The PDK used here is IHP SG13G2 with a modified .lib file: the timing, capacitance and power values were changed, while the .lef, .gds and wire RC files are unchanged. All results below are for the modified .lib, and differ from what the original PDK gives.

File: config.mk
export PLATFORM = ihp-sg13g2
export DESIGN_NAME = des_feistel_engine
export DESIGN_NICKNAME = d
export VERILOG_FILES = /design/src/rtl/des_pkg.sv /design/src/rtl/DES_round_wrapper.sv /design/src/rtl/des_feistel_engine.sv
export SDC_FILE = /design/constraint.sdc
export NUM_CORES = 1
export LEC_CHECK = 0
export BUFFER_PORTS_ARGS = -buffer_cell sg13g2_buf_4
export CAP_MARGIN = 40
export CORE_MARGIN = 30
export CORE_UTILIZATION = 59
export DETAILED_ROUTE_END_ITERATION = 8
export LIB_FILES = /design/modified/sg13g2_stdcell_typ_1p20V_25C.lib
export PLACE_DENSITY = 0.95
export SETUP_SLACK_MARGIN = 0.3
export SLEW_MARGIN = 20
export SYNTH_ARGS = -nofsm -noshare
export SYNTH_HDL_FRONTEND = slang
export SYNTH_HIERARCHICAL = 1
export SYNTH_SLANG_ARGS = --single-unit
File: constraint.sdc
create_clock -name clk -period 3.55 [get_ports clk]
set_input_delay 0.1775 -clock clk [delete_from_list [all_inputs] [get_ports clk]]
set_output_delay 0.1775 -clock clk [all_outputs]
set_load 0.05 [all_outputs]
File: src/rtl/des_pkg.sv
// Shared DES types, the E/P/S-box tables and the round function f(R, K).
// Table entries use the DES convention: bit 1 is the MSB of the word.
package des_pkg;

    typedef logic [31:0] des_half_t;
    typedef logic [63:0] des_block_t;
    typedef logic [47:0] des_rkey_t;

    typedef enum logic [1:0] {IDLE, RUN, DONE} des_eng_state_t;

    localparam int E_TAB [48] = '{
        32,  1,  2,  3,  4,  5,  4,  5,  6,  7,  8,  9,
         8,  9, 10, 11, 12, 13, 12, 13, 14, 15, 16, 17,
        16, 17, 18, 19, 20, 21, 20, 21, 22, 23, 24, 25,
        24, 25, 26, 27, 28, 29, 28, 29, 30, 31, 32,  1};

    localparam int P_TAB [32] = '{
        16,  7, 20, 21, 29, 12, 28, 17,  1, 15, 23, 26,  5, 18, 31, 10,
         2,  8, 24, 14, 32, 27,  3,  9, 19, 13, 30,  6, 22, 11,  4, 25};

    // Each box is flattened row-major: index = row*16 + col.
    localparam int S_TAB [8][64] = '{
        '{14, 4,13, 1, 2,15,11, 8, 3,10, 6,12, 5, 9, 0, 7,  0,15, 7, 4,14, 2,13, 1,10, 6,12,11, 9, 5, 3, 8,
           4, 1,14, 8,13, 6, 2,11,15,12, 9, 7, 3,10, 5, 0, 15,12, 8, 2, 4, 9, 1, 7, 5,11, 3,14,10, 0, 6,13},
        '{15, 1, 8,14, 6,11, 3, 4, 9, 7, 2,13,12, 0, 5,10,  3,13, 4, 7,15, 2, 8,14,12, 0, 1,10, 6, 9,11, 5,
           0,14, 7,11,10, 4,13, 1, 5, 8,12, 6, 9, 3, 2,15, 13, 8,10, 1, 3,15, 4, 2,11, 6, 7,12, 0, 5,14, 9},
        '{10, 0, 9,14, 6, 3,15, 5, 1,13,12, 7,11, 4, 2, 8, 13, 7, 0, 9, 3, 4, 6,10, 2, 8, 5,14,12,11,15, 1,
          13, 6, 4, 9, 8,15, 3, 0,11, 1, 2,12, 5,10,14, 7,  1,10,13, 0, 6, 9, 8, 7, 4,15,14, 3,11, 5, 2,12},
        '{ 7,13,14, 3, 0, 6, 9,10, 1, 2, 8, 5,11,12, 4,15, 13, 8,11, 5, 6,15, 0, 3, 4, 7, 2,12, 1,10,14, 9,
          10, 6, 9, 0,12,11, 7,13,15, 1, 3,14, 5, 2, 8, 4,  3,15, 0, 6,10, 1,13, 8, 9, 4, 5,11,12, 7, 2,14},
        '{ 2,12, 4, 1, 7,10,11, 6, 8, 5, 3,15,13, 0,14, 9, 14,11, 2,12, 4, 7,13, 1, 5, 0,15,10, 3, 9, 8, 6,
           4, 2, 1,11,10,13, 7, 8,15, 9,12, 5, 6, 3, 0,14, 11, 8,12, 7, 1,14, 2,13, 6,15, 0, 9,10, 4, 5, 3},
        '{12, 1,10,15, 9, 2, 6, 8, 0,13, 3, 4,14, 7, 5,11, 10,15, 4, 2, 7,12, 9, 5, 6, 1,13,14, 0,11, 3, 8,
           9,14,15, 5, 2, 8,12, 3, 7, 0, 4,10, 1,13,11, 6,  4, 3, 2,12, 9, 5,15,10,11,14, 1, 7, 6, 0, 8,13},
        '{ 4,11, 2,14,15, 0, 8,13, 3,12, 9, 7, 5,10, 6, 1, 13, 0,11, 7, 4, 9, 1,10,14, 3, 5,12, 2,15, 8, 6,
           1, 4,11,13,12, 3, 7,14,10,15, 6, 8, 0, 5, 9, 2,  6,11,13, 8, 1, 4,10, 7, 9, 5, 0,15,14, 2, 3,12},
        '{13, 2, 8, 4, 6,15,11, 1,10, 9, 3,14, 5, 0,12, 7,  1,15,13, 8,10, 3, 7, 4,12, 5, 6,11, 0,14, 9, 2,
           7,11, 4, 1, 9,12,14, 2, 0, 6,10,13,15, 3, 5, 8,  2, 1,14, 7, 4,10, 8,13,15,12, 9, 0, 3, 5, 6,11}};

    function automatic des_half_t des_f(input des_half_t r, input des_rkey_t k);
        des_rkey_t  x;
        des_half_t  s;
        des_half_t  p;
        logic [5:0] b;
        for (int i = 0; i < 48; i++) x[6'(47 - i)] = r[5'(32 - E_TAB[6'(i)])];
        x = x ^ k;
        // Outer bits of each 6-bit group pick the row, inner four the column.
        for (int j = 0; j < 8; j++) begin
            b = x[6'(47 - 6*j) -: 6];
            s[5'(31 - 4*j) -: 4] = 4'(S_TAB[3'(j)][{b[5], b[0], b[4:1]}]);
        end
        for (int i = 0; i < 32; i++) p[5'(31 - i)] = s[5'(32 - P_TAB[5'(i)])];
        return p;
    endfunction

endpackage

File: src/rtl/DES_round_wrapper.sv
// One combinational Feistel round: L' = R, R' = L ^ f(R, K).
module DES_round_wrapper
    import des_pkg::*;
(
    input  des_half_t in_left,
    input  des_half_t in_right,
    input  des_rkey_t round_key,
    output des_half_t out_left,
    output des_half_t out_right
);

    assign out_left  = in_right;
    assign out_right = in_left ^ des_f(in_right, round_key);

endmodule

File: src/rtl/des_feistel_engine.sv
// Iterative DES Feistel core: NUM_ROUNDS rounds, UNROLL chained rounds per clock,
// round keys read combinationally from an external key store via key_idx.
module des_feistel_engine
    import des_pkg::*;
#(
    parameter int NUM_ROUNDS = 16,
    parameter int UNROLL     = 1,
    parameter bit FINAL_SWAP = 1'b1,
    localparam int IDXW      = (NUM_ROUNDS > 1) ? $clog2(NUM_ROUNDS) : 1
)(
    input  logic                   clk,
    input  logic                   n_rst,
    input  logic                   clear,
    input  logic                   in_valid,
    output logic                   in_ready,
    input  logic                   in_mode,
    input  logic [63:0]            in_block,
    output logic [UNROLL*IDXW-1:0] key_idx,
    input  logic [UNROLL*48-1:0]   key_in,
    output logic                   out_valid,
    input  logic                   out_ready,
    output logic [63:0]            out_block
);

    localparam int P    = NUM_ROUNDS / UNROLL;
    localparam int CNTW = (P > 1) ? $clog2(P) : 1;

    des_eng_state_t       state;
    des_half_t            l_q, r_q;
    logic [CNTW-1:0]      cnt;
    logic                 mode_q;
    des_half_t [UNROLL:0] l_chain, r_chain;
    des_block_t           res;
    logic                 accept;

    assign in_ready   = (state == IDLE) || (state == DONE && out_ready);
    assign accept     = in_valid && in_ready;
    assign l_chain[0] = l_q;
    assign r_chain[0] = r_q;

    // Indices depend only on registered cnt/mode so the key store sees a stable address.
    for (genvar j = 0; j < UNROLL; j++) begin : g_lane
        logic [IDXW-1:0] k;
        assign k = (state == RUN) ? IDXW'(int'(cnt) * UNROLL + j) : '0;
        assign key_idx[j*IDXW +: IDXW] = mode_q ? IDXW'(NUM_ROUNDS - 1) - k : k;

        DES_round_wrapper u_round (
            .in_left   (l_chain[j]),
            .in_right  (r_chain[j]),
            .round_key (key_in[j*48 +: 48]),
            .out_left  (l_chain[j+1]),
            .out_right (r_chain[j+1])
        );
    end

    assign res = FINAL_SWAP ? {r_chain[UNROLL], l_chain[UNROLL]}
                            : {l_chain[UNROLL], r_chain[UNROLL]};

    always_ff @(posedge clk or negedge n_rst) begin
        if (!n_rst) begin
            state     <= IDLE;
            l_q       <= '0;
            r_q       <= '0;
            cnt       <= '0;
            mode_q    <= 1'b0;
            out_valid <= 1'b0;
            out_block <= '0;
        end else if (clear) begin
            state     <= IDLE;
            cnt       <= '0;
            out_valid <= 1'b0;
        end else if (accept) begin
            // Covers both IDLE and the back-to-back hand-off out of DONE.
            state     <= RUN;
            l_q       <= in_block[63:32];
            r_q       <= in_block[31:0];
            mode_q    <= in_mode;
            cnt       <= '0;
            out_valid <= 1'b0;
        end else begin
            case (state)
                RUN: begin
                    l_q <= l_chain[UNROLL];
                    r_q <= r_chain[UNROLL];
                    if (cnt == CNTW'(P - 1)) begin
                        cnt       <= '0;
                        state     <= DONE;
                        out_valid <= 1'b1;
                        out_block <= res;
                    end else begin
                        cnt <= cnt + 1'b1;
                    end
                end
                DONE: if (out_ready) begin
                    state     <= IDLE;
                    out_valid <= 1'b0;
                end
                default: state <= IDLE;
            endcase
        end
    end

endmodule
File: ihp-sg13g2_excerpts/config.mk
# Excerpt of ihp-sg13g2/config.mk
# The design's config.mk overrides what is set with ?=.
export DONT_USE_CELLS += \
sg13g2_lgcp_1 \
sg13g2_sighold \
sg13g2_slgcp_1 \
sg13g2_dfrbp_2
export MIN_ROUTING_LAYER    ?= Metal2
export MAX_ROUTING_LAYER    ?= Metal5
File: ihp-sg13g2_excerpts/tech.lef
# Excerpt of ihp-sg13g2/lef/sg13g2_tech.lef
LAYER Metal1
  TYPE ROUTING ;
  DIRECTION HORIZONTAL ;
  PITCH 0.42 ;
  WIDTH 0.16 ;
END Metal1
LAYER Metal2
  TYPE ROUTING ;
  DIRECTION VERTICAL ;
  PITCH 0.48 ;
  WIDTH 0.20 ;
END Metal2
LAYER Metal3
  TYPE ROUTING ;
  DIRECTION HORIZONTAL ;
  PITCH 0.42 ;
  WIDTH 0.20 ;
END Metal3
LAYER Metal4
  TYPE ROUTING ;
  DIRECTION VERTICAL ;
  PITCH 0.48 ;
  WIDTH 0.20 ;
END Metal4
LAYER Metal5
  TYPE ROUTING ;
  DIRECTION HORIZONTAL ;
  PITCH 0.42 ;
  WIDTH 0.20 ;
END Metal5
# Excerpt of ihp-sg13g2/lef/sg13g2_stdcell.lef
SITE CoreSite
  CLASS CORE ;
  SIZE 0.48 BY 3.78 ;
END CoreSite
File: ihp-sg13g2_excerpts/setRC.tcl
# Excerpt of ihp-sg13g2/setRC.tcl
# Resistance in kohm and capacitance in pF, per um of wire. Final timing uses extracted values instead.
set_layer_rc -layer Metal2 -resistance 2.53519E-03 -capacitance 1.69121E-04
set_layer_rc -layer Metal3 -resistance 1.54329E-03 -capacitance 1.82832E-04
set_layer_rc -layer Metal4 -resistance 6.31424E-04 -capacitance 1.66454E-04
set_layer_rc -layer Metal5 -resistance 6.84051E-04 -capacitance 8.57431E-05
set_wire_rc -signal -resistance 2.07259E-03 -capacitance 1.73072E-04
set_wire_rc -clock -resistance 2.48603E-03 -capacitance 1.44812E-04
File: ihp-sg13g2_excerpts/modified/cells.lib
/* modified .lib (not the original values) */
/* An excerpt, not the whole library; the values are the modified ones that the flow read. It holds,
   for a selection of cell families, the type with the most instances after synthesis of the first
   run. Some cells of the worst setup path after synthesis of the first run are included. Delay
   tables are given for some arcs of that path, cut to the rows and columns near its slews and
   loads. Of an arc's conditions, only those that set its delay on the path are kept. The other
   tables are samples, cut to their first index points. Other cells, attributes and tables are
   omitted. */
/* /design/modified/sg13g2_stdcell_typ_1p20V_25C.lib (modified) */
library (sg13g2_stdcell_typ_1p20V_25C) {
  delay_model : table_lookup;
  capacitive_load_unit (1,pf);
  leakage_power_unit : "1pW";
  time_unit : "1ns";
  voltage_unit : "1V";
  nom_voltage : 1.2;
  power_lut_template (POWER_7x7ds1) {
    variable_1 : input_transition_time;
    variable_2 : total_output_net_capacitance;
  }
  lu_table_template (TIMING_DELAY_7x7ds1) {
    variable_1 : input_net_transition;
    variable_2 : total_output_net_capacitance;
  }
  power_lut_template (passive_POWER_7x1ds1) {
    variable_1 : input_transition_time;
  }
  cell (sg13g2_a21oi_1) {
    area : 9.072;
    cell_leakage_power : 83.5682;
    pin (Y) {
      direction : "output";
      function : "!((A1*A2)+B1)";
      timing () {
        related_pin : "A1";
        timing_sense : negative_unate;
        timing_type : combinational;
        cell_rise (TIMING_DELAY_7x7ds1) {
          index_1 ("0.0186, 0.0966");
          index_2 ("0.001, 0.0234, 0.039");
          values ( \
            "0.0492557, 0.187638, 0.282173", \
            "0.0762802, 0.22172, 0.3167" \
          );
        }
      }
    }
    pin (A1) {
      direction : "input";
      capacitance : 0.00334545;
      rise_capacitance : 0.00331437;
      fall_capacitance : 0.00337653;
    }
    pin (A2) {
      direction : "input";
      capacitance : 0.00338493;
      rise_capacitance : 0.00343636;
      fall_capacitance : 0.00333351;
    }
    pin (B1) {
      direction : "input";
      capacitance : 0.0031949;
      rise_capacitance : 0.00327317;
      fall_capacitance : 0.00311665;
    }
  }
  cell (sg13g2_and2_2) {
    area : 10.8864;
    cell_leakage_power : 172.462;
    pin (X) {
      direction : "output";
      function : "(A*B)";
      timing () {
        related_pin : "A";
        timing_sense : positive_unate;
        timing_type : combinational;
        cell_rise (TIMING_DELAY_7x7ds1) {
          index_1 ("0.0186, 0.0966, 0.174");
          index_2 ("0.001, 0.0468");
          values ( \
            "0.0697686, 0.135921", \
            "0.100676, 0.167544", \
            "0.122797, 0.191283" \
          );
        }
      }
    }
    pin (A) {
      direction : "input";
      capacitance : 0.00236094;
      rise_capacitance : 0.00236466;
      fall_capacitance : 0.00235721;
    }
    pin (B) {
      direction : "input";
      capacitance : 0.00237449;
      rise_capacitance : 0.00242861;
      fall_capacitance : 0.00232038;
    }
  }
  cell (sg13g2_buf_1) {
    area : 7.2576;
    cell_leakage_power : 121.349;
    pin (X) {
      direction : "output";
      function : "A";
      internal_power () {
        related_pin : "A";
        rise_power (POWER_7x7ds1) {
          index_1 ("0.0186, 0.0966, 0.174");
          index_2 ("0.001, 0.0234");
          values ( \
            "0.00342865, 0.00367465", \
            "0.00326583, 0.00346747", \
            "0.00328862, 0.00343654" \
          );
        }
      }
    }
    pin (A) {
      direction : "input";
      capacitance : 0.00230866;
      rise_capacitance : 0.00233858;
      fall_capacitance : 0.00227873;
    }
  }
  cell (sg13g2_buf_16) {
    area : 45.36;
    pin (X) {
      direction : "output";
      function : "A";
      timing () {
        related_pin : "A";
        timing_sense : positive_unate;
        timing_type : combinational;
        cell_rise (TIMING_DELAY_7x7ds1) {
          index_1 ("0.0186, 0.0966, 0.174");
          index_2 ("0.001, 0.3744");
          values ( \
            "0.0453354, 0.105253", \
            "0.0758241, 0.136709", \
            "0.0956011, 0.158118" \
          );
        }
      }
    }
    pin (A) {
      direction : "input";
      capacitance : 0.0173909;
      rise_capacitance : 0.0176825;
      fall_capacitance : 0.0170993;
    }
  }
  cell (sg13g2_dfrbpq_1) {
    area : 48.9888;
    cell_leakage_power : 546.252;
    pin (Q) {
      direction : "output";
      function : "IQ";
      timing () {
        related_pin : "CLK";
        timing_sense : non_unate;
        timing_type : rising_edge;
        cell_rise (TIMING_DELAY_7x7ds1) {
          index_1 ("0.0186, 0.0966");
          index_2 ("0.001, 0.0234");
          values ( \
            "0.142244, 0.201616", \
            "0.176434, 0.236329" \
          );
        }
      }
    }
    pin (CLK) {
      direction : "input";
      capacitance : 0.00288047;
      rise_capacitance : 0.00308812;
      fall_capacitance : 0.0026382;
      internal_power () {
        rise_power (passive_POWER_7x1ds1) {
          index_1 ("0.0186, 0.0966, 0.174");
          values ( \
            "0.0101631, 0.00980766, 0.00983195" \
          );
        }
      }
    }
    pin (D) {
      direction : "input";
      capacitance : 0.0014764;
      rise_capacitance : 0.00146591;
      fall_capacitance : 0.00148691;
    }
    pin (RESET_B) {
      direction : "input";
      capacitance : 0.00529013;
      rise_capacitance : 0.00530045;
      fall_capacitance : 0.00528152;
    }
    ff (IQ,IQN) {
      clear : "RESET_B'";
      clocked_on : "CLK";
      next_state : "D";
    }
  }
  cell (sg13g2_inv_1) {
    area : 5.4432;
    cell_leakage_power : 86.3144;
    pin (Y) {
      direction : "output";
      function : "!(A)";
      timing () {
        related_pin : "A";
        timing_sense : negative_unate;
        timing_type : combinational;
        cell_rise (TIMING_DELAY_7x7ds1) {
          index_1 ("0.0186, 0.0966, 0.174");
          index_2 ("0.001, 0.0234, 0.039");
          values ( \
            "0.0148066, 0.0611258, 0.0922586", \
            "0.02868, 0.0917129, 0.124086", \
            "0.0356107, 0.115942, 0.152091" \
          );
        }
      }
    }
    pin (A) {
      direction : "input";
      capacitance : 0.00309685;
      rise_capacitance : 0.00315274;
      fall_capacitance : 0.00304097;
    }
  }
  cell (sg13g2_mux2_1) {
    area : 18.144;
    cell_leakage_power : 194.608;
    pin (X) {
      direction : "output";
      function : "(!S*A0)+(S*A1)";
      timing () {
        related_pin : "S";
        timing_sense : negative_unate;
        timing_type : combinational;
        when : "(A0 * !A1)";
        cell_fall (TIMING_DELAY_7x7ds1) {
          index_1 ("0.0186, 0.0966, 0.174");
          index_2 ("0.001, 0.0234, 0.039");
          values ( \
            "0.128905, 0.190356, 0.223954", \
            "0.159953, 0.221337, 0.255049", \
            "0.179737, 0.241012, 0.274862" \
          );
        }
      }
      internal_power () {
        related_pin : "S";
        rise_power (POWER_7x7ds1) {
          index_1 ("0.0186, 0.0966");
          index_2 ("0.001, 0.0234, 0.039");
          values ( \
            "0.00571837, 0.00595814, 0.00597547", \
            "0.00566082, 0.00588844, 0.00592523" \
          );
        }
      }
    }
    pin (A0) {
      direction : "input";
      capacitance : 0.00269713;
      rise_capacitance : 0.00273832;
      fall_capacitance : 0.00265594;
    }
    pin (A1) {
      direction : "input";
      capacitance : 0.00279807;
      rise_capacitance : 0.00283909;
      fall_capacitance : 0.00275705;
    }
    pin (S) {
      direction : "input";
      capacitance : 0.0048988;
      rise_capacitance : 0.00494369;
      fall_capacitance : 0.00485391;
    }
  }
  cell (sg13g2_nand2_1) {
    area : 7.2576;
    cell_leakage_power : 62.5591;
    pin (Y) {
      direction : "output";
      function : "!(A*B)";
    }
    pin (A) {
      direction : "input";
      capacitance : 0.00375171;
      rise_capacitance : 0.00380593;
      fall_capacitance : 0.00369749;
    }
    pin (B) {
      direction : "input";
      capacitance : 0.00387156;
      rise_capacitance : 0.00402484;
      fall_capacitance : 0.00371826;
    }
  }
  cell (sg13g2_nand4_1) {
    area : 10.8864;
    pin (Y) {
      direction : "output";
      function : "!(A*B*C*D)";
      timing () {
        related_pin : "C";
        timing_sense : negative_unate;
        timing_type : combinational;
        cell_fall (TIMING_DELAY_7x7ds1) {
          index_1 ("0.0186, 0.0966");
          index_2 ("0.001, 0.0234, 0.039");
          values ( \
            "0.0839411, 0.272541, 0.402398", \
            "0.11113, 0.304328, 0.434628" \
          );
        }
      }
    }
    pin (A) {
      direction : "input";
      capacitance : 0.00373234;
      rise_capacitance : 0.00377321;
      fall_capacitance : 0.00369145;
    }
    pin (B) {
      direction : "input";
      capacitance : 0.00391344;
      rise_capacitance : 0.00403907;
      fall_capacitance : 0.0037878;
    }
    pin (C) {
      direction : "input";
      capacitance : 0.00393779;
      rise_capacitance : 0.00407995;
      fall_capacitance : 0.00379564;
    }
    pin (D) {
      direction : "input";
      capacitance : 0.00389914;
      rise_capacitance : 0.00405765;
      fall_capacitance : 0.00374065;
    }
  }
  cell (sg13g2_nor3_1) {
    area : 9.072;
    cell_leakage_power : 141.675;
    pin (Y) {
      direction : "output";
      function : "!(A+B+C)";
    }
    pin (A) {
      direction : "input";
      capacitance : 0.00331208;
      rise_capacitance : 0.00326714;
      fall_capacitance : 0.003357;
    }
    pin (B) {
      direction : "input";
      capacitance : 0.00332449;
      rise_capacitance : 0.00331392;
      fall_capacitance : 0.00333507;
    }
    pin (C) {
      direction : "input";
      capacitance : 0.00318864;
      rise_capacitance : 0.0032738;
      fall_capacitance : 0.00310347;
    }
  }
  cell (sg13g2_nor3_2) {
    area : 16.3296;
    pin (Y) {
      direction : "output";
      function : "!(A+B+C)";
      timing () {
        related_pin : "C";
        timing_sense : negative_unate;
        timing_type : combinational;
        cell_rise (TIMING_DELAY_7x7ds1) {
          index_1 ("0.0966, 0.174, 0.3294");
          index_2 ("0.001, 0.0468");
          values ( \
            "0.0778707, 0.31678", \
            "0.093846, 0.351062", \
            "0.115795, 0.417545" \
          );
        }
      }
    }
    pin (A) {
      direction : "input";
      capacitance : 0.00633566;
      rise_capacitance : 0.0062633;
      fall_capacitance : 0.00640802;
    }
    pin (B) {
      direction : "input";
      capacitance : 0.00632698;
      rise_capacitance : 0.00632517;
      fall_capacitance : 0.00632878;
    }
    pin (C) {
      direction : "input";
      capacitance : 0.00612904;
      rise_capacitance : 0.00631747;
      fall_capacitance : 0.00594059;
    }
  }
  cell (sg13g2_o21ai_1) {
    area : 9.072;
    cell_leakage_power : 160.833;
    pin (Y) {
      direction : "output";
      function : "!((A1+A2)*B1)";
      timing () {
        related_pin : "A1";
        timing_sense : negative_unate;
        timing_type : combinational;
        cell_rise (TIMING_DELAY_7x7ds1) {
          index_1 ("0.0186, 0.0966");
          index_2 ("0.001, 0.0234");
          values ( \
            "0.0394365, 0.13194", \
            "0.0562555, 0.151059" \
          );
        }
      }
    }
    pin (A1) {
      direction : "input";
      capacitance : 0.003911;
      rise_capacitance : 0.00401845;
      fall_capacitance : 0.00380355;
    }
    pin (A2) {
      direction : "input";
      capacitance : 0.0038751;
      rise_capacitance : 0.00409195;
      fall_capacitance : 0.00365825;
    }
    pin (B1) {
      direction : "input";
      capacitance : 0.00372317;
      rise_capacitance : 0.00382756;
      fall_capacitance : 0.00361878;
    }
  }
  cell (sg13g2_tielo) {
    area : 7.2576;
    cell_leakage_power : 45.1214;
    pin (L_LO) {
      direction : "output";
      function : "0";
    }
  }
  cell (sg13g2_xnor2_1) {
    area : 14.5152;
    cell_leakage_power : 255.145;
    pin (Y) {
      direction : "output";
      function : "!(A^B)";
      timing () {
        related_pin : "A";
        timing_sense : non_unate;
        timing_type : combinational;
        cell_rise (TIMING_DELAY_7x7ds1) {
          index_1 ("0.0186, 0.0966, 0.174");
          index_2 ("0.001, 0.0234");
          values ( \
            "0.0451488, 0.154724", \
            "0.0680084, 0.181424", \
            "0.0822092, 0.204485" \
          );
        }
      }
    }
    pin (A) {
      direction : "input";
      capacitance : 0.00573423;
      rise_capacitance : 0.00576808;
      fall_capacitance : 0.00570037;
    }
    pin (B) {
      direction : "input";
      capacitance : 0.00519008;
      rise_capacitance : 0.0052118;
      fall_capacitance : 0.00516835;
    }
  }
}
# results with the modified .lib
# == After elaboration in Yosys (flattened, before gate mapping) ==
# Memories as Yosys holds them, arrays and structs flattened.
# Index checks and enable logic that the tools add are counted.
# totals
rom_bits,2048
output_inout_bits,70
register_bits,136
n_memories,1
# mem_list
memory,words,width,rd,rd_ports_with_merged_regs,write_ports,line,rtl
(no name shown),64,32,1,0,0,des_pkg.sv:50,"s[5'(31 - 4*j) -: 4] = 4'(S_TAB[3'(j)][{b[5], b[0], b[4:1]}]);"
# classes
addsub,2
reduce_logical,12
order_cmp,1
n_eq_ne,5
bitwise_logic,5
mux,22
# op_table
operator,n
32-bit two-way mux,4
32-bit bitwise XOR,1
4-bit two-way mux,6
2-bit two-way mux,4
7-bit greater-or-equal comparator (second input constant),1
6-bit inverter with 7-bit output,1
1-bit two-way mux,6
2-bit AND reduction,3
6-bit bitwise XOR,1
4-bit by 1-bit adder with 4-bit output (second input constant),1
4-bit == test (second input constant),1
4-bit by 3-bit inequality test with 1-bit output (second input constant),1
4-bit inequality test (second input constant),1
2-bit case mux with 2 select lines,1
4-bit AND reduction,1
4-bit nonzero test,1
4-bit subtractor (first input constant),1
3-bit AND reduction,1
3-bit nonzero test,1
2-bit by 1-bit == test with 1-bit output (second input constant),1
2-bit == test (second input constant),1
1-bit logical AND,2
2-bit zero test,1
1-bit inverter,2
3 further kinds,3

# == Logic depth before layout (Yosys ltp) ==
# Gate-level depths: netlist of the first run.
# logic_depth
depth_word,8
mapped_depth,8
depth_no_buf,4

# == By module ==
# The synthesis of the first run kept the hierarchy.
# by_module_without_submodules
mod,instances,seq_area_each_um2,cells_per_inst,area_each_um2
des_feistel_engine,1,6662.5,396,11076.9
DES_round_wrapper,1,0.0,65,471.7

# == Worst setup path before layout of the first run ==
# OpenSTA, ideal clock, no wires.
# synth_path
path_type,register to register
start,reg state[0]
end,reg out_block[0]
setup_time_ns,0.111
required_ns,3.439
arrival_time_ns,1.092
stages_incl_launch_ff,9
path_slack_ns,2.347
cell_sequence,dfrbpq_1 buf_16 nor2b_2 buf_8 nand4_1 nor3_2 buf_8 buf_16 mux2_1
# synth_between
elab_chain_len,6
elab_cells_between_ends,8
cone_classes,eq/ne: 2; bitwise: 1; reduce/logical: 5
# synth_lines
item,line,rtl
"start, declared",des_feistel_engine.sv:28,des_eng_state_t state;
"start signal, assigned",des_feistel_engine.sv:61,state <= IDLE;
"start signal, assigned",des_feistel_engine.sv:69,state <= IDLE;
"start signal, assigned",des_feistel_engine.sv:74,state <= RUN;
2-bit == test,des_feistel_engine.sv:36,assign in_ready = (state == IDLE) || (state == DONE && out_ready);
1-bit logical AND,des_feistel_engine.sv:36,
1-bit logical OR,des_feistel_engine.sv:36,
1-bit logical AND,des_feistel_engine.sv:37,assign accept = in_valid && in_ready;
1-bit inverter (no line),-,
4-bit AND reduction (no line) *,-,
"end signal, assigned",des_feistel_engine.sv:89,out_block <= res;
"end, declared",des_feistel_engine.sv:22,output logic [63:0] out_block
# Every way passes the cells marked *; elsewhere a longest branch is shown, timed or not.
# A chain may end at the register's enable or synchronous reset.

# == Worst setup path after layout of the first run ==
# layout_path
start,reg state[1]
end,reg r_q[20]
# layout_between
elab_chain_len,6
elab_cells_between_ends,9
cone_classes,eq/ne: 2; mux: 1; reduce/logical: 6
# layout_lines
item,line,rtl
2-bit == test,des_feistel_engine.sv:36,
1-bit logical AND,des_feistel_engine.sv:36,
1-bit logical OR,des_feistel_engine.sv:36,
1-bit logical AND,des_feistel_engine.sv:37,
2-bit nonzero test (no line),-,
2-bit AND reduction (no line),-,
"end signal, assigned",des_feistel_engine.sv:76,r_q <= in_block[31:0];
"end signal, assigned",des_feistel_engine.sv:84,r_q <= r_chain[UNROLL];
"end, declared",des_feistel_engine.sv:29,"des_half_t l_q, r_q;"
# Several ways; a longest one is shown, not always the timed one.

# == Cells and area after synthesis of the first run, for the excerpt's cell types ==
# synth_cells_by_type
lib_cell,n,area_um2
mux2_1,193,3501.8
dfrbpq_1,136,6662.5
buf_1,81,587.9
buf_16,7,317.5
xnor2_1,5,72.6
a21oi_1,5,45.4
nor3_1,5,45.4
nand2_1,5,36.3
o21ai_1,2,18.1
inv_1,2,10.9
nor3_2,1,16.3
and2_2,1,10.9
nand4_1,1,10.9
tielo,1,7.3
types not in the excerpt (7),16,205.0
total,461,11548.7

# == Worst setup path after synthesis of the first run, arc by arc ==
# OpenSTA, ideal clock, no wires.
# synth_path_start
path_type,register to register
launch_clk_at_ns,0.0000
# synth_arcs
lib_cell,arc,edges,in_slew_ns,load_cap_pF,arc_delay_ns
dfrbpq_1,CLK to Q,rise to rise,0.0000,0.0177,0.1782
buf_16,A to X,rise to rise,0.0739,0.0235,0.0706
nor2b_2,B_N to Y,rise to rise,0.0182,0.0089,0.1139
buf_8,A to X,rise to rise,0.0685,0.0368,0.0763
nand4_1,C to Y,rise to fall,0.0273,0.0127,0.1857
nor3_2,C to Y,fall to rise,0.1860,0.0089,0.1404
buf_8,A to X,rise to rise,0.1287,0.1259,0.1248
buf_16,A to X,rise to rise,0.0626,0.0494,0.0704
mux2_1,S to X,rise to fall,0.0228,0.0015,0.1319
# synth_capture
arrival_time_ns,1.0922
required_ns,3.4387
path_slack_ns,2.3465

# results with the modified .lib
==> results of run 1 <==
[power by group through the flow]
stage	registers, mW	clock network (mW)	logic, mW
6_report	2.02	0.817	0.279
5_1_grt	2.03	0.899	0.307
4_1_cts	2.02	0.830	0.280
3_5_place_dp	2.03	0	0.275
3_3_place_gp	2.01	0	0.260
2_1_floorplan	1.98	0	0.251
[worst max-delay path, delay by kind of cell (launching register included)]
kind	cells	cell delay [ns]
and+or+nand+nor	2	0.60
DFF	1	0.21
buffers and inverters	3	0.61
muxes	2	0.22
[layer usage]
metal	track usage	vias up	routed length [microns]
Metal1	-	1738	-
Metal2	0.192	1546	11500
Metal3	0.104	32	7780
Metal4	0	0	181
Metal5	0	-	0
[final cells by class]
class	count	area, sq um
tie cells	16	116
clock buffers	49	856
fillers	647	4500
flip-flops and latches	120	5880
inverters	2	10.9
multi-input cells	199	3310
clock inverters	8	43.5
repair buffers	168	2120
[sequential cells by signal, indices dropped and copies added, names as in the netlist]
signal / flops
state: 2
out_block: 64
out_valid: 1
cnt: 4
mode_q: 1
r_q: 32
l_q: 16
[worst max path at each step]
stage	depth (start not counted)	end	from
floorplan	8	out_block[0]	state[0]
global placement	7	r_q[21]	state[1]
detailed placement	7	r_q[22]	state[1]
CTS	7	r_q[20]	state[1]
global route	7	r_q[20]	state[1]
finish	7	r_q[20]	state[1]
==> flow_metrics.env, run 1 <==
export IMPL_fp_dieW_microns=191
export IMPL_reg2reg_slack_ns=1.81
export IMPL_yosys_warnings=7
export IMPL_worst_setup_path_start_kind="flip-flop"
export IMPL_clock_latency_ns=0.33
export IMPL_drc_errors=0
export IMPL_switching_power_mw=0.645
export IMPL_status="finished, violations left"
export IMPL_numClockSinks=120
export IMPL_syn_area_sq_um=10200
export IMPL_crit_type="reg -> reg"
export IMPL_start_util=0.604
export IMPL_crit_chain="nor2b_1 > nor3_1 > buf_1 > buf_1 > buf_1 > mux2_1 > mux2_1"
export IMPL_fin_crit_sh=0.490
export IMPL_slew_viol_final=0
export IMPL_ctsHoldBuffers=0
export IMPL_stdcell_count=562
export IMPL_hold_path_startpoint="in_mode"
export IMPL_htree_num_levels=5
export IMPL_rsz0062_at_grt="no"
export IMPL_leakage_nw=352
export IMPL_nets=674
export IMPL_layout_common_cells="mux2_1, buf_4, dfrbpq_1"
export IMPL_grt_max_degree=17
export IMPL_gp_congestion=0.520
export IMPL_required_ns=3.77
export IMPL_portBuffers=123
export IMPL_final_hold_violation_count=0
export IMPL_grt_pass1_wl_microns=28900
export IMPL_violations="fanout limit"
export IMPL_antenna_found_initial=0
export IMPL_cts_tree="done"
export IMPL_clockBufferDepth=3
export IMPL_cp_slowest_stage_delay_ns=0.47
export IMPL_cp_slowest_cell="nor3_1"
export IMPL_whs_path_depth=2
export IMPL_endpoint_kind="flip-flop"
export IMPL_wirelength_microns=19400
export IMPL_die_area_sq_um=36600
export IMPL_drv_fanout=1
export IMPL_place_inst=504
export IMPL_clockRootBuffer="buf_4"
export IMPL_grt_ovfl_total=0
export IMPL_drv_cap=0
export IMPL_post_drt_wl_per_cell_microns=34.6
export IMPL_synth_avg_cell_area_sq_um=24.7
export IMPL_power_density_nw_per_um2=252
export IMPL_tapCellCount=0
export IMPL_place_ws_ns=1.82
export IMPL_grt_pass1_vias=3744
export IMPL_max_freq_mhz=574
export IMPL_hold_end="mode_q"
export IMPL_crit_arrival_ns=1.96
export IMPL_syn_instance_count=411
export IMPL_holdWs_ns=0.0263
export IMPL_io_pins=188
export IMPL_drive_gt1_frac=0.311
export IMPL_post_dp_cell_area_sq_um=11400
export IMPL_crit_top_cell="buf_1"
export IMPL_path_max_fanout=8
export IMPL_clk_transition_reported_paths_ns=0.03
export IMPL_grtUsageTotal=0.0714
export IMPL_fp_row_count=34
export IMPL_routed_via_density=5.90
export IMPL_p_clk_frac=0.262
export IMPL_r2r_cells=7
export IMPL_postCtsSetupBuffers=0
export IMPL_relSlewSlack=0.769
export IMPL_dieHeight_microns=191
export IMPL_min_period_ns=1.74
export IMPL_core_sq_um=16800
export IMPL_sw_frac_of_total=0.207
export IMPL_drt_initial_drc_count=132
export IMPL_dr_pass1_iters=4
export IMPL_seqPwrFrac=0.648
export IMPL_fin_skew_ns=0.00812
export IMPL_worstReg2RegStart="state[1]"
export IMPL_min_path_type="in -> reg"
export IMPL_r2r_end="r_q[20]"
export IMPL_tightest_slew_ns=0.580
export IMPL_ant_nets=0
export IMPL_setup_violations_final=0
export IMPL_ir_drop_uv=3430
export IMPL_synthToLayoutAreaGrowth_pct=21.3
export IMPL_internal_power_mw=2.47
export IMPL_place_hpwl_microns=14900
export IMPL_cts_buffers=49
export IMPL_p_total_mw=3.11
export IMPL_pwr_share_comb=0.089
export IMPL_postLayoutCoreUtil=0.733
export IMPL_setup_ws_ns=1.81
export IMPL_fin_tns_setup_ns=0
export IMPL_vias=3316
export IMPL_cts_resized=0
export IMPL_finalInstanceArea_sq_um=12300
export IMPL_final_common_cell="mux2_1"
export IMPL_antennaDiodeCount=0
Power figures use the tool's default switching activity.
==> run 2: changes to the inputs <==
- CORE_UTILIZATION: 59 -> 49
- PLACE_DENSITY: 0.95 -> 0.9
- clock period: 3.55 -> 1.49 ns (I/O delays scaled with it)
# results with the modified .lib
==> run 2 against run 1 <==
Net effect:
- the run still ends with fanout limit unresolved
- sequential power increased by 140%
- flip-flop and latch count unchanged
- cell count is 5.2% higher
- cell area is 8.9% higher
- global-route usage decreased by 0.81 points
- die area up 14%
- critical endpoint is now l_q[13]
- largest cell class unchanged
- largest power group unchanged
==> flow_metrics.env, run 2 (synthesized netlist as in run 1, its figures left out) <==
export IMPL_tightest_slew_ns=0.198
export IMPL_crit_chain="nor2b_2 > nor3_2 > buf_8 > buf_8 > buf_2 > mux2_1 > mux2_1"
export IMPL_cts_buffers=49
export IMPL_ant_nets=0
export IMPL_setup_violations_final=0
export IMPL_cts_tree="done"
export IMPL_grt_pass1_vias=3816
export IMPL_required_ns=1.67
export IMPL_die_area_sq_um=41600
export IMPL_wirelength_microns=19900
export IMPL_leakage_nw=519
export IMPL_grtUsageTotal=0.0633
export IMPL_largest_register="out_block"
export IMPL_switching_power_mw=1.85
export IMPL_tapCellCount=0
export IMPL_worst_setup_path_start_kind="flip-flop"
export IMPL_drive_gt1_frac=0.349
export IMPL_drv_fanout=1
export IMPL_numClockSinks=120
export IMPL_final_common_cell="mux2_1"
export IMPL_gp_congestion=0.538
export IMPL_clk_transition_reported_paths_ns=0.02
export IMPL_fillers=852
export IMPL_portBuffers=123
export IMPL_max_freq_mhz=846
export IMPL_fin_crit_sh=0.794
export IMPL_fin_skew_ns=0.0124
export IMPL_relSlewSlack=0.921
export IMPL_fp_row_count=38
export IMPL_power_density_nw_per_um2=649
export IMPL_core_sq_um=20600
export IMPL_io_pins=188
export IMPL_min_period_ns=1.18
export IMPL_cp_slowest_cell="dfrbpq_1"
export IMPL_p_clk_frac=0.367
export IMPL_clock_latency_ns=0.29
export IMPL_start_util=0.493
export IMPL_fin_tns_setup_ns=0
export IMPL_largest_reg_flops=64
export IMPL_dr_pass1_iters=6
export IMPL_grt_ovfl_total=0
export IMPL_final_hold_violation_count=0
export IMPL_seqPwrFrac=0.553
export IMPL_top_regs="out_block: 64 flops, r_q: 32 flops, l_q: 16 flops"
export IMPL_status="finished, violations left"
export IMPL_place_ws_ns=0.0752
export IMPL_pwr_share_comb=0.080
export IMPL_cp_slowest_stage_delay_ns=0.20
export IMPL_setup_ws_ns=0.307
export IMPL_postLayoutCoreUtil=0.652
export IMPL_drt_initial_drc_count=147
export IMPL_post_drt_wl_per_cell_microns=33.7
export IMPL_antennaDiodeCount=0
export IMPL_drc_errors=0
export IMPL_crit_type="reg -> reg"
export IMPL_fp_dieW_microns=204
export IMPL_internal_power_mw=6.86
export IMPL_place_hpwl_microns=14800
export IMPL_dieHeight_microns=204
export IMPL_layout_common_cells="mux2_1, buf_4, dfrbpq_1"
export IMPL_antenna_found_initial=0
export IMPL_nets=703
export IMPL_sw_frac_of_total=0.213
export IMPL_clockRootBuffer="buf_8"
export IMPL_clockBufferDepth=3
export IMPL_vias=3411
export IMPL_grt_pass1_wl_microns=29300
export IMPL_htree_num_levels=5
export IMPL_violations="fanout limit"
export IMPL_rsz0062_at_grt="no"
export IMPL_drv_cap=0
export IMPL_crit_arrival_ns=1.36
export IMPL_path_max_fanout=8
export IMPL_grt_max_degree=17
export IMPL_ir_drop_uv=6520
export IMPL_endpoint_kind="flip-flop"
export IMPL_slew_viol_final=0
export IMPL_synthToLayoutAreaGrowth_pct=32.1
export IMPL_routed_via_density=5.77
export IMPL_min_path_type="in -> reg"
## run 2: critical path, delay by kind of cell (launching register included)
family,cells,cell delay [ns]
buffers and inverters,3,0.27
flip-flops,1,0.20
multiplexers,2,0.30
AND/OR/NAND/NOR,2,0.30
## run 2: cell type report
| class | count | area, sq um | area share |
|---|---|---|---|
| Clock buffer | 49 | 1500 | 0.112 |
| Sequential cell | 120 | 5880 | 0.438 |
| Inverter | 2 | 10.9 | 0.000810 |
| Timing Repair Buffer | 197 | 2550 | 0.190 |
| Clock inverter | 8 | 43.5 | 0.00324 |
| Multi-Input combinational cell | 199 | 3330 | 0.248 |
| Tie cell | 16 | 116 | 0.00864 |
## run 2: path summary, 6_finish.rpt
kind | from | cells past startpoint | slack (ns) | to
worst min-delay path | in_block[43] | 3 | 0.04 | l_q[11]
worst max-delay path | state[1] | 7 | 0.31 | l_q[13]
worst max register to register | state[1] | 7 | 0.31 | l_q[13]
min in group asynchronous | n_rst | 2 | 0.26 | r_q[25]
worst min register to register | out_valid | 2 | 0.28 | out_valid
max in group asynchronous | n_rst | 5 | 0.71 | r_q[3]
## run 2: layer usage
layer / vias up / global-route usage / routed length [microns] / part of all wire
Metal5: - / 0 / 0 / 0
Metal4: 0 / 0 / 73 / 0.0037
Metal3: 21 / 0.100 / 8550 / 0.43
Metal2: 1588 / 0.159 / 11300 / 0.57
Metal1: 1802 / - / - / -
## run 2: repair_timing
item / CTS / global route
setup buffers: 2 / 12
gates cloned: 0 / 0
setup endpoints to repair: 104 / 64
endpoints found under the hold margin: 4 / 3
hold buffers: 2 / 3
pin swaps: 0 / 2
gates resized for setup: 10 / 18
## run 2: power by group through the flow
stage	Sequential [mW]	Combinational [mW]	Clock, mW
2_1_floorplan	4.73	0.599	0
3_3_place_gp	4.80	0.630	0
3_5_place_dp	4.83	0.668	0
4_1_cts	4.82	0.681	3.24
5_1_grt	4.86	0.763	3.41
6_report	4.82	0.696	3.20
## run 2: per-stage QoR
stage	area (sq um)	power, mW	hold slack (ns)	cells
finish	13400	8.72	0.0430	591
detailed placement	11600	5.50	0.255	515
floorplan	10300	5.33	0.163	426
global route	13400	9.03	0.000898	591
CTS	13200	8.74	0.0198	576
global placement	11600	5.43	0.248	515
==> run 3: changes to the inputs <==
- CORE_UTILIZATION: 49 -> 54
- PLACE_DENSITY: 0.9 -> 0.94
- clock period: 1.49 -> 1.2 ns (I/O delays scaled with it)
# results with the modified .lib
==> run 3 against run 2 <==
Net effect:
- non-clock buffer count up 65
- critical path depth up 1
- the flow still finishes with violations (fanout limit)
- cell count up 11%
==> flow_metrics.env, run 3 (synthesized netlist as in run 1, its figures left out) <==
export IMPL_cts_tree="done"
export IMPL_routed_via_density=5.95
export IMPL_io_pins=188
export IMPL_rsz0062_at_grt="yes"
export IMPL_clk_transition_reported_paths_ns=0.03
export IMPL_drt_initial_drc_count=244
export IMPL_antenna_found_initial=0
export IMPL_power_density_nw_per_um2=659
export IMPL_place_hpwl_microns=15300
export IMPL_gp_congestion=0.553
export IMPL_post_drt_wl_per_cell_microns=35.7
export IMPL_fp_row_count=36
export IMPL_required_ns=1.43
export IMPL_vias=3906
export IMPL_finalInstanceArea_sq_um=14500
export IMPL_layout_common_cells="mux2_1, buf_4, dfrbpq_1"
export IMPL_drv_cap=0
export IMPL_place_ws_ns=-0.0559
export IMPL_drive_gt1_frac=0.368
export IMPL_setup_ws_ns=0.0485
export IMPL_metal3_length_microns=9210
export IMPL_cp_slowest_stage_delay_ns=0.18
export IMPL_clockRootBuffer="buf_4"
export IMPL_fin_tns_setup_ns=0
export IMPL_relSlewSlack=0.915
export IMPL_leakage_nw=399
export IMPL_cp_num_buf_inv=4
export IMPL_postLayoutCoreUtil=0.781
export IMPL_dieHeight_microns=197
export IMPL_antennaDiodeCount=0
export IMPL_metal2_length_microns=13700
export IMPL_drc_errors=0
export IMPL_clockBufferDepth=3
export IMPL_nets=768
export IMPL_worst_setup_path_start_kind="flip-flop"
export IMPL_grtUsageTotal=0.0789
export IMPL_status="finished, violations left"
export IMPL_top_regs="out_block: 64 flops, r_q: 32 flops, l_q: 16 flops"
export IMPL_ant_nets=0
export IMPL_fillers=612
export IMPL_cp_top_family="buffers and inverters"
export IMPL_grt_pass1_vias=4285
export IMPL_max_freq_mhz=868
export IMPL_violations="fanout limit"
export IMPL_start_util=0.546
export IMPL_fp_dieW_microns=197
export IMPL_numClockSinks=120
export IMPL_slew_viol_final=0
export IMPL_tapCellCount=0
export IMPL_crit_arrival_ns=1.38
export IMPL_largest_register="out_block"
export IMPL_setup_violations_final=0
export IMPL_grt_max_degree=17
export IMPL_final_common_cell="mux2_1"
export IMPL_metal4_length_microns=523
export IMPL_fin_crit_sh=0.960
export IMPL_dr_pass1_iters=4
export IMPL_post_dp_cell_area_sq_um=11600
export IMPL_grt_pass1_wl_microns=34000
export IMPL_cts_buffers=49
export IMPL_wirelength_microns=23500
export IMPL_fin_skew_ns=0.00613
export IMPL_crit_chain="buf_1 > nor2b_2 > nor3_2 > buf_2 > buf_16 > buf_16 > mux2_1 > mux2_1"
export IMPL_path_max_fanout=7
export IMPL_die_area_sq_um=38900
export IMPL_p_total_mw=9.57
export IMPL_crit_type="reg -> reg"
export IMPL_synthToLayoutAreaGrowth_pct=42.9
export IMPL_tightest_slew_ns=0.214
export IMPL_min_period_ns=1.15
export IMPL_htree_num_levels=5
export IMPL_portBuffers=123
export IMPL_cp_slowest_cell="nor3_2"
export IMPL_clock_latency_ns=0.34
export IMPL_grt_ovfl_total=0
export IMPL_min_path_type="in -> reg"
export IMPL_largest_reg_flops=64
export IMPL_drv_fanout=1
export IMPL_ir_drop_uv=4860
export IMPL_final_hold_violation_count=0
export IMPL_endpoint_kind="flip-flop"
export IMPL_core_sq_um=18600
## run 3: what timing repair did
item / 4_1_cts / 5_1_grt
setup endpoints to repair: 122 / 123
setup buffers: 16 / 10
gates cloned: 0 / 0
pin swaps: 4 / 7
endpoints found under the hold margin: 54 / 3
hold buffers: 49 / 2
gates resized for setup: 76 / 36
## run 3: worst register-to-register path: stages, from the launching register on
cell and delay [ns]:
dfrbpq_2 0.17, buf_1 0.06, nor2b_2 0.09, nor3_2 0.18, buf_2 0.12, buf_16 0.07
buf_16 0.06, mux2_1 0.15, mux2_1 0.13
## run 3: final cells by class
type	instances	area, sq um	share of cell area
Sequential cell	120	5880	0.405
Clock buffer	50	864	0.0594
Clock inverter	8	43.5	0.00300
Timing Repair Buffer	262	4230	0.291
Inverter	2	10.9	0.000749
Multi-Input combinational cell	199	3380	0.233
Tie cell	16	116	0.00799
## run 3: report_power, final
| part | switching, mW | internal (mW) |
|---|---|---|
| Sequential | 0.308 | 5.68 |
| Combinational | 0.507 | 0.564 |
| Clock | 1.30 | 1.21 |
## run 3: final timing paths
kind	slack, ns	startpoint	endpoint	cells after the start
max	0.05	state[1]	l_q[7]	8
min	0.03	in_block[39]	l_q[7]	3
max reg2reg	0.05	state[1]	l_q[7]	8
min reg2reg	0.29	r_q[27]	out_block[27]	1
max in group asynchronous	0.55	n_rst	out_block[12]	4
min in group asynchronous	0.32	n_rst	r_q[22]	3
## run 3: per-layer routing
| layer | vias to the layer above | global-route usage | share of wire |
|---|---|---|---|
| Metal1 | 1936 | - | - |
| Metal2 | 1884 | 0.212 | 0.58 |
| Metal3 | 84 | 0.114 | 0.39 |
| Metal4 | 2 | 0.00114 | 0.022 |
| Metal5 | - | 0 | 0.00013 |
## run 3: stage by stage
stage / hold slack [ns] / cells
after floorplan: 0.148 / 426
after global placement: 0.235 / 522
after detailed placement: 0.244 / 522
after CTS: 0.00666 / 645
after global routing: 0.00785 / 657
final: 0.0343 / 657
